## config.mk

```make
export PLATFORM = ihp-sg13g2
export DESIGN_NAME = usbfs_link_ctrl
export DESIGN_NICKNAME = d
export VERILOG_FILES = /design/src/rtl/usbfs_link_ctrl.sv
export SDC_FILE = /design/constraint.sdc
export NUM_CORES = 1
export LEC_CHECK = 0
export ABC_CLOCK_PERIOD_IN_PS = 3360
export BUFFER_PORTS_ARGS = -buffer_cell sg13g2_buf_2
export CAP_MARGIN = 20
export CORE_UTILIZATION = 55
export CTS_CLUSTER_DIAMETER = 40
export DETAILED_ROUTE_END_ITERATION = 7
export PLACE_DENSITY_LB_ADDON = 0.05
export SLEW_MARGIN = 15
export SYNTH_ARGS = -nofsm -noshare
export SYNTH_HDL_FRONTEND = slang
export SYNTH_SLANG_ARGS = --single-unit
```

## constraint.sdc

```tcl
create_clock -name clk -period 3.36 [get_ports clk]
set_clock_uncertainty 0.15 [all_clocks]
set_input_delay 0.672 -clock clk [delete_from_list [all_inputs] [get_ports clk]]
set_output_delay 0.672 -clock clk [all_outputs]
set_load 0.05 [all_outputs]
```

## src/rtl/usbfs_link_ctrl.sv

```systemverilog
`timescale 1ns/1ps
// usbfs_link_ctrl: USB FS device link state (pull-up, bus reset, suspend/resume).
// Define USBFS_REMOTE_WAKEUP_EN to add the remote-wakeup K drive (WAKE state).
module usbfs_link_ctrl #(
    parameter int CLK_FREQ_HZ   = 60000000,
    parameter int DISCONNECT_MS = 1000,
    parameter int BUSRST_US     = 5,
    parameter int SUSPEND_MS    = 3,
    parameter int WAKEUP_MS     = 2
) (
    input  logic       clk,
    input  logic       rst,
    input  logic       usb_dp_rx,
    input  logic       usb_dn_rx,
    input  logic       tx_active,
    input  logic       soft_detach,
    input  logic       wakeup_req,
    output logic       usb_dp_pull,
    output logic       usb_rstn,
    output logic       suspend,
    output logic       bus_reset_pulse,
    output logic [1:0] line_state,
    output logic       wk_oe,
    output logic       wk_dp,
    output logic       wk_dn
);

    localparam int DISC_CYC = CLK_FREQ_HZ / 1000 * DISCONNECT_MS;
    localparam int BRST_CYC = CLK_FREQ_HZ / 1000000 * BUSRST_US;
    localparam int SUSP_CYC = CLK_FREQ_HZ / 1000 * SUSPEND_MS;
    localparam int WAKE_CYC = CLK_FREQ_HZ / 1000 * WAKEUP_MS;
    localparam int MAX_DS   = (DISC_CYC > SUSP_CYC) ? DISC_CYC : SUSP_CYC;
    localparam int MAX_BW   = (BRST_CYC > WAKE_CYC) ? BRST_CYC : WAKE_CYC;
    localparam int MAX_CYC  = (MAX_DS > MAX_BW) ? MAX_DS : MAX_BW;
    localparam int CW       = $clog2(MAX_CYC) + 1;

    localparam logic [CW-1:0] DISC_END = CW'(DISC_CYC - 1);
    localparam logic [CW-1:0] BRST_END = CW'(BRST_CYC - 1);
    localparam logic [CW-1:0] SUSP_END = CW'(SUSP_CYC - 1);
    localparam logic [CW-1:0] CNT_SAT  = CW'(MAX_CYC - 1);
    localparam logic [CW-1:0] CNT_ONE  = CW'(1);

    localparam logic [1:0] LS_SE0 = 2'b00;
    localparam logic [1:0] LS_J   = 2'b10;

    if (DISC_CYC < 2 || BRST_CYC < 2 || SUSP_CYC < 2 || WAKE_CYC < 2) begin : g_cfg_err
        $error("usbfs_link_ctrl: every derived cycle count must be >= 2");
    end

    typedef enum logic [2:0] {
        S_DISC,
        S_ATTACH,
        S_ACTIVE,
        S_BUS_RESET,
        S_SUSPEND
`ifdef USBFS_REMOTE_WAKEUP_EN
        ,
        S_WAKE
`endif
    } state_t;

    state_t        state, state_n;
    logic [CW-1:0] cnt, cnt_n, cnt_inc;
    logic [1:0]    sync1, sync2;
    logic          pulse_n, rstn_n, susp_n;

    always_ff @(posedge clk) begin
        if (rst) begin
            sync1 <= 2'b00;
            sync2 <= 2'b00;
        end else begin
            sync1 <= {usb_dp_rx, usb_dn_rx};
            sync2 <= sync1;
        end
    end

    assign line_state = sync2;

    always_comb begin
        state_n = state;
        cnt_n   = cnt;
        pulse_n = 1'b0;
        cnt_inc = (cnt >= CNT_SAT) ? cnt : cnt + CNT_ONE;
        unique case (state)
            S_DISC: begin
                if (cnt >= DISC_END) begin
                    state_n = S_ATTACH;
                    cnt_n   = '0;
                end else begin
                    cnt_n = cnt_inc;
                end
            end
            S_ATTACH: begin
                if (sync2 != LS_SE0) begin
                    state_n = S_ACTIVE;
                    cnt_n   = '0;
                end
            end
            S_ACTIVE: begin
                // cnt holds (samples in the current line run) - 1
                if (tx_active) begin
                    cnt_n = '0;
                end else if (sync2 == LS_SE0 && cnt >= BRST_END) begin
                    state_n = S_BUS_RESET;
                    cnt_n   = '0;
                    pulse_n = 1'b1;
                end else if (sync2 == LS_J && cnt >= SUSP_END) begin
                    state_n = S_SUSPEND;
                    cnt_n   = '0;
                end else if (sync1 != sync2) begin
                    cnt_n = '0;
                end else begin
                    cnt_n = cnt_inc;
                end
            end
            S_BUS_RESET: begin
                if (sync2 != LS_SE0) begin
                    state_n = S_ACTIVE;
                    cnt_n   = '0;
                end
            end
            S_SUSPEND: begin
                if (sync2 != LS_J) begin
                    state_n = S_ACTIVE;
                    cnt_n   = '0;
                end
`ifdef USBFS_REMOTE_WAKEUP_EN
                else if (wakeup_req) begin
                    state_n = S_WAKE;
                    cnt_n   = '0;
                end
`endif
            end
`ifdef USBFS_REMOTE_WAKEUP_EN
            S_WAKE: begin
                if (cnt >= CW'(WAKE_CYC - 1)) begin
                    state_n = S_ACTIVE;
                    cnt_n   = '0;
                end else begin
                    cnt_n = cnt_inc;
                end
            end
`endif
            default: begin
                state_n = S_DISC;
                cnt_n   = '0;
            end
        endcase
        if (soft_detach) begin
            state_n = S_DISC;
            cnt_n   = '0;
            pulse_n = 1'b0;
        end
    end

`ifdef USBFS_REMOTE_WAKEUP_EN
    assign rstn_n = (state_n == S_ACTIVE) || (state_n == S_SUSPEND) ||
                    (state_n == S_WAKE);
    assign susp_n = (state_n == S_SUSPEND) || (state_n == S_WAKE);
`else
    assign rstn_n = (state_n == S_ACTIVE) || (state_n == S_SUSPEND);
    assign susp_n = (state_n == S_SUSPEND);
`endif

    always_ff @(posedge clk) begin
        if (rst) begin
            state           <= S_DISC;
            cnt             <= '0;
            usb_dp_pull     <= 1'b0;
            usb_rstn        <= 1'b0;
            suspend         <= 1'b0;
            bus_reset_pulse <= 1'b0;
        end else begin
            state           <= state_n;
            cnt             <= cnt_n;
            usb_dp_pull     <= (state_n != S_DISC);
            usb_rstn        <= rstn_n;
            suspend         <= susp_n;
            bus_reset_pulse <= pulse_n;
        end
    end

    // K drive is D+ low, D- high, so wk_dp never leaves 0
    assign wk_dp = 1'b0;

`ifdef USBFS_REMOTE_WAKEUP_EN
    always_ff @(posedge clk) begin
        if (rst) begin
            wk_oe <= 1'b0;
            wk_dn <= 1'b0;
        end else begin
            wk_oe <= (state_n == S_WAKE);
            wk_dn <= (state_n == S_WAKE);
        end
    end
`else
    logic unused_wakeup;
    assign unused_wakeup = wakeup_req;
    assign wk_oe = 1'b0;
    assign wk_dn = 1'b0;
`endif

endmodule

```

==> reports/summary.log, run 1 <==
qor: flow_run.cap_viol_max_count 0
qor: global_route.grt_usage 0.0756
qor: timing.fanout_violations 0
qor: detailed_routing.post_drt_wl_per_cell 21.1 um
qor: global_route.first_global_vias 2,272
qor: floorplanning.die-area 15,400 um^2
qor: cells_and_area.area.growth.synth_to_final 11.6%
qor: detailed_routing.finalWirelength 7.85 mm
qor: cts.cts.repair_timing.setup_buffer_count 0
qor: floorplanning.starting_utilization_of_the_core_area 0.568
qor: detailed_routing.drt_iter0_markers 173
qor: floorplanning.tapcell.inserted 0
qor: cts.clock_latency 0.23 ns
qor: synthesis.synth.largest_area_cell sg13g2_dfrbpq_1
qor: synthesis.netlist-cell-type-count 33
qor: detailed_routing.via_density 6.05
qor: cells_and_area.multi_input_area 2330 um^2
qor: worst_hold_path.hold_path_end cnt[8]
qor: floorplanning.std_cell_rows 23
qor: pwr.vdd_ir_drop_max 2.83 mV
qor: global_route.globalRoute.busiestLayer Metal2
qor: timing.final_period_minus_worst_setup_slack 1.98 ns
qor: global_route.antenna_found_initial 0
qor: cells_and_area.share_of_final_layout_standard_cells_stronger_than_drive_strength_1 0.0833
qor: cts.max-clock-path-buffers 2
qor: worst_hold_path.min_delay_path_depth 2
qor: timing.final.hold.worst_slack 0.144 ns
qor: critical_path.max_stage_delay 0.25 ns
qor: timing.grt_setup_unrepaired no
qor: timing.worst_slew_pin_tran 0.369 ns
qor: run_status.outcome finished clean
qor: floorplanning.boundaryPins 16
qor: synthesis.synthesis.area_per_instance 14.0 um^2
qor: cells_and_area.final-seq-area 1810 um^2
qor: detailed_routing.detail_route.drc_violations 0
qor: detailed_routing.drt.antenna.violating_nets 0
qor: critical_path.critical_path_class in2reg
qor: worst_hold_path.hold_path_class reg2reg
qor: cts.cts_max_level 3
qor: critical_path.r2r_end cnt[22]
qor: cts.cts_hold_fix_bufs 0
qor: critical_path.required 3.30 ns
qor: cells_and_area.final_net_count 378
qor: synthesis.ys_seq_area_frac 0.416
qor: timing.clock.fmax 0.505 GHz
qor: critical_path.worstSetupEndpointType flop
qor: floorplanning.core-area 7680 um^2
qor: global_route.first_pass_grt_wire_length 13.4 mm
qor: cells_and_area.final.fill_count 432
qor: timing.fin_tns_setup 0 ns
qor: cts.cts_sinks 37
qor: synthesis.ys.warnings.count 1
qor: global_route.grt_util_metal2 0.203
qor: floorplanning.die_y 124 um
qor: global_route.grtUsagemetal3 0.111
qor: synthesis.yosys-top-cells-area sg13g2_dfrbpq_1, sg13g2_o21ai_1, sg13g2_nor2_1
qor: cts.root_buffer sg13g2_buf_4
qor: synthesis.netlist_top_cells_count sg13g2_dfrbpq_1, sg13g2_o21ai_1, sg13g2_nor2_1
qor: place.gp_routability_congestion 0.485
qor: cts.path_clk_slew 0.04 ns
qor: global_route.globalRoutemetal4Util 0.000306
qor: critical_path.worst-r2r-setup-slack 1.41 ns
qor: synthesis.postSynth.topFlopCell sg13g2_dfrbpq_1
qor: global_route.overflow 0
qor: timing.total_count_of_max_transition_violations_in_the_final_report 0
qor: cts.postCtsResizedCells 0
qor: critical_path.timing.critical_path.slowest_stage_cell sg13g2_nor4_1
qor: pwr.power_density 171 nW/um^2
qor: cells_and_area.n_antenna_cell 0
qor: timing.post-route-period-util 0.590
qor: critical_path.critPathLaunchType input port
qor: synthesis.synthesis.area 4360 um^2
qor: place.count_of_buffers_from_port_buffering 11
qor: timing.endpoints_failing_hold 0
qor: place.detailed_place_hpwl 6.03 mm
qor: critical_path.cp_num_buf_inv 2
qor: critical_path.r2r_start cnt[11]
qor: critical_path.worstRegToRegCells 8
qor: pwr.power.static_leakage 0.187 uW
qor: worst_hold_path.worstHoldStart cnt[8]
qor: critical_path.worst-endpoint-arrival 1.92 ns
qor: floorplanning.die_x 124 um
qor: critical_path.maximum_net_fanout_on_the_critical_path 6
qor: cts.cts_inserted_buffers 9
qor: timing.slew_headroom 0.853
qor: critical_path.path_cells buf_2, nand3b_1, nor4_1, nor3_1, nor3_2, buf_1, a22oi_1, o21ai_1
qor: global_route.grt_max_degree 9
qor: cts.cts_tree done
qor: synthesis.syn-instance-count 312
qor: detailed_routing.drt_pass1_iterations 4
qor: detailed_routing.detailroute.via_count 2,250
qor: synthesis.synth_top_area_share 0.416
qor: synthesis.ys_seq_elements 37
qor: timing.finalSetupViolations 0
qor: critical_path.critical-path-top-delay-family simple AND/OR/NAND/NOR gates
qor: cells_and_area.postLayoutCoreUtil 0.634
cells by family after synthesis:
| kind of cell | count (synthesis) | synth area share |
|---|---|---|
| AO/OA/AOI/OAI | 68 | 0.151 |
| XOR/XNOR | 8 | 0.0266 |
| buffers and inverters | 32 | 0.0470 |
| flip-flops | 37 | 0.416 |
| multiplexers | 1 | 0.00416 |
| other | 2 | 0.00333 |
| AND/OR/NAND/NOR | 164 | 0.352 |
cells in the final DEF, fill, tap and decap left out, types with 8 or more instances in the layout:
cell             netlist  layout
sg13g2_nor4_1          8       8
sg13g2_buf_1           7      11
sg13g2_and2_1         14      14
sg13g2_nand3_1        13      13
sg13g2_nor3_1         23      23
sg13g2_o21ai_1        37      37
sg13g2_nor2_1         33      33
sg13g2_nand2_1        29      29
sg13g2_a21oi_1        17      17
sg13g2_nand4_1        10      10
sg13g2_dfrbpq_1       37      37
sg13g2_inv_1          20      23
sg13g2_tiehi           1      37
sg13g2_buf_2           5      11
sg13g2_buf_4           0       9
through the flow:
step / worst slack (ns) / area (um^2) / power (uW) / cells
2_1_floorplan: 1.52 / 4640 / 629 / 350
3_3_place_gp: 1.22 / 4720 / 636 / 360
3_5_place_dp: 1.19 / 4720 / 636 / 360
4_1_cts: 1.42 / 4870 / 837 / 372
5_1_grt: 1.22 / 4870 / 859 / 372
6_report: 1.38 / 4870 / 833 / 372
routing by layer:
metal / vias to the layer above / wire (um)
Metal5: - / 0
Metal4: 0 / 340
Metal3: 60 / 3350
Metal2: 987 / 4170
Metal1: 1203 / -
worst min-delay path, cell delays in order (launching register included):
cell and delay (ns):
sg13g2_dfrbpq_1 0.18, sg13g2_nand2_1 0.04, sg13g2_o21ai_1 0.04
state kept, by name (all words and copies together), names as in the netlist:
name             count
cnt                 27
suspend              1
bus_reset_pulse      1
usb_rstn             1
state                2
usb_dp_pull          1
line_state           2
sync1                2
final cells by class:
cell class | count | share of cell area
Clock inverter | 3 | 0.00336
Tie cell | 40 | 0.0597
Timing Repair Buffer | 22 | 0.0369
Multi-Input combinational cell | 241 | 0.478
Inverter | 20 | 0.0224
Sequential cell | 37 | 0.372
Clock buffer | 9 | 0.0268
worst max-delay path by stage:
stage	to	from	cells past startpoint	slack, ns
floorplan	cnt[24]	tx_active	7	1.52
global placement	cnt[22]	tx_active	8	1.22
detailed placement	cnt[22]	tx_active	8	1.19
CTS	cnt[22]	tx_active	8	1.42
global route	cnt[22]	suspend	9	1.22
finish	cnt[22]	tx_active	8	1.38
report_power, final:
part / internal, uW / switching [uW]
clock: 101 / 103
combinational: 7.85 / 21.4
sequential: 598 / 2.43
Power figures use the tool's default switching activity.
==> run 2, diff against run 1 <==
ABC_CLOCK_PERIOD_IN_PS = 1800   (was 3360)
clock period = 1.8 ns   (was 3.36 ns; I/O delays follow)
==> run 2 against run 1 <==
Count of clock-buffer cells in the layout unchanged; global-route usage about the same; final area up 5.2%; sequential share of layout area shrank 1.7 points; setup slack worse by 1.3 ns; via count is 2.3% higher; critical path depth up 1; core utilization increased by 3.3 points; critical path type is now reg2reg.
==> reports/summary.log, run 2 (same netlist as run 1, synthesis figures left out) <==
qor: run_status.outcome finished clean [unchanged]
qor: cells_and_area.share_of_final_layout_standard_cells_stronger_than_drive_strength_1 0.113 [was 0.0833]
qor: cells_and_area.post_layout_inst_area 5120 um^2 [was 4870 um^2]
qor: cts.clock_latency 0.22 ns [was 0.23 ns]
qor: global_route.grt_usage 0.0752 [was 0.0756]
qor: floorplanning.boundaryPins 16 [unchanged]
qor: floorplanning.core-area 7680 um^2 [unchanged]
qor: cts.cts_tree done [unchanged]
qor: timing.fanout_violations 0 [unchanged]
qor: floorplanning.die_y 124 um [unchanged]
qor: timing.clock.fmax 0.595 GHz
qor: floorplanning.std_cell_rows 23 [unchanged]
qor: timing.endpoints_failing_hold 0 [unchanged]
qor: timing.final.hold.worst_slack 0.134 ns [was 0.144 ns]
qor: global_route.overflow 0 [unchanged]
qor: cts.max-clock-path-buffers 2 [unchanged]
qor: timing.fin_tns_setup 0 ns [unchanged]
qor: global_route.globalRoute.busiestLayer Metal2 [unchanged]
qor: cells_and_area.n_antenna_cell 0 [unchanged]
qor: cts.path_clk_slew 0.04 ns [about the same]
qor: critical_path.worstRegToRegCells 9 [was 8]
qor: global_route.globalRoutemetal4Util 0 [was 0.000306]
qor: detailed_routing.drt_iter0_markers 165 [was 173]
qor: global_route.grt_util_metal2 0.207 [was 0.203]
qor: pwr.power.static_leakage 0.179 uW [was 0.187 uW]
qor: global_route.grt_max_degree 9 [unchanged]
qor: place.gp_routability_congestion 0.482 [was 0.485]
qor: cts.cts_inserted_buffers 9 [unchanged]
qor: cells_and_area.postLayoutCoreUtil 0.667 [was 0.634]
qor: cells_and_area.area.growth.synth_to_final 17.4% [was 11.6%]
qor: pwr.design_power_total 1560 uW [was 833 uW]
qor: global_route.first_global_vias 2,256 [was 2,272]
qor: cells_and_area.most-common-layout-cells sg13g2_o21ai_1, sg13g2_tiehi, sg13g2_dfrbpq_1 [was sg13g2_o21ai_1, sg13g2_dfrbpq_1, sg13g2_tiehi]
qor: detailed_routing.drt.antenna.violating_nets 0 [unchanged]
qor: detailed_routing.finalWirelength 8.07 mm [was 7.85 mm]
qor: global_route.antenna_found_initial 0 [unchanged]
qor: detailed_routing.detailroute.via_count 2,302 [was 2,250]
qor: place.count_of_buffers_from_port_buffering 11 [unchanged]
qor: critical_path.worstSetupEndpointType flop [unchanged]
qor: detailed_routing.drt_pass1_iterations 4 [unchanged]
qor: global_route.grtUsagemetal3 0.107 [was 0.111]
qor: cells_and_area.max_flop_register cnt [unchanged]
qor: floorplanning.starting_utilization_of_the_core_area 0.568 [unchanged]
qor: detailed_routing.post_drt_wl_per_cell 20.2 um [was 21.1 um]
qor: pwr.vdd_ir_drop_max 3.39 mV [was 2.83 mV]
qor: cts.cts_sinks 37 [unchanged]
qor: detailed_routing.detail_route.drc_violations 0 [unchanged]
qor: global_route.first_pass_grt_wire_length 13.2 mm [was 13.4 mm]
qor: worst_hold_path.min_delay_path_depth 2 [unchanged]
qor: detailed_routing.via_density 5.76 [was 6.05]
qor: timing.finalSetupViolations 0 [unchanged]
qor: timing.worst_slew_pin_tran 0.334 ns [was 0.369 ns]
qor: critical_path.required 1.74 ns [was 3.30 ns]
qor: cts.root_buffer sg13g2_buf_4 [unchanged]
qor: cts.cts_hold_fix_bufs 0 [unchanged]
qor: floorplanning.die-area 15,400 um^2 [unchanged]
qor: cells_and_area.final_net_count 406 [was 378]
qor: critical_path.maximum_net_fanout_on_the_critical_path 6 [unchanged]
qor: flow_run.cap_viol_max_count 0 [unchanged]
qor: critical_path.critical_path_class reg2reg [was in2reg]
qor: place.cell_area_after_placement 4890 um^2 [was 4720 um^2]
qor: timing.total_count_of_max_transition_violations_in_the_final_report 0 [unchanged]
qor: place.detailed_place_hpwl 6.26 mm [was 6.03 mm]
qor: cts.cts_max_level 3 [unchanged]
qor: timing.final_period_minus_worst_setup_slack 1.68 ns
qor: critical_path.worst-endpoint-arrival 1.62 ns [was 1.92 ns]
qor: timing.slew_headroom 0.867 [was 0.853]
qor: critical_path.critPathLaunchType flop [was input port]
qor: worst_hold_path.hold_path_class in2reg [was reg2reg]
qor: timing.post-route-period-util 0.933
qor: floorplanning.tapcell.inserted 0 [unchanged]
qor: floorplanning.die_x 124 um [unchanged]
qor: pwr.power_density 305 nW/um^2 [was 171 nW/um^2]
qor: cells_and_area.largest_register_ffs 27 [unchanged]
-- run 2: changes by cell type in the layout (fill, tap and decap cells not counted), sizes merged --
| cell | change |
|---|---|
| buf | +28 |
-- run 2: final cells by class --
class                           instances  area, um^2
Clock buffer                            9         131
Clock inverter                          3        16.3
Fill cell                             406        2560
Inverter                               20         109
Multi-Input combinational cell        241        2350
Sequential cell                        37        1820
Tie cell                               40         290
Timing Repair Buffer                   50         410
-- run 2: timing repair --
item | 4_1_cts | 5_1_grt
gates resized for setup | 0 | 6
setup buffers | 0 | 6
endpoints found under the setup margin | 0 | 25
-- run 2: routing by layer --
metal	routed length (um)	part of all wire
Metal2	4180	0.52
Metal3	3390	0.42
Metal5	0	0
Metal4	494	0.061
-- run 2: critical path: stages, from the launching register on --
cell and delay [ns]:
sg13g2_dfrbpq_1 0.24, sg13g2_nor4_1 0.24, sg13g2_nand4_1 0.14, sg13g2_buf_2 0.12
sg13g2_o21ai_1 0.11, sg13g2_a21oi_2 0.08, sg13g2_nor3_2 0.17, sg13g2_buf_1 0.17
sg13g2_a22oi_1 0.08, sg13g2_o21ai_1 0.06
-- run 2: path summary, 6_finish.rpt --
check,slack (ns),startpoint,end
hold reg to reg,0.16,sync1[0],line_state[0]
setup reg to reg,0.12,cnt[10],cnt[16]
setup / recovery,0.12,cnt[10],cnt[16]
hold / removal,0.13,rst,line_state[0]
-- run 2: power breakdown --
part           internal [uW]  switching (uW)
logic                   16.9            41.7
clock network            188             193
registers               1120            4.19
total                   1320             239
-- run 2: metrics by stage --
step | setup slack, ns | instances
global route | -0.0124 | 400
CTS | 0.0512 | 394
floorplan | 0.119 | 350
detailed placement | 0.0469 | 382
finish | 0.121 | 400
global placement | 0.0754 | 382
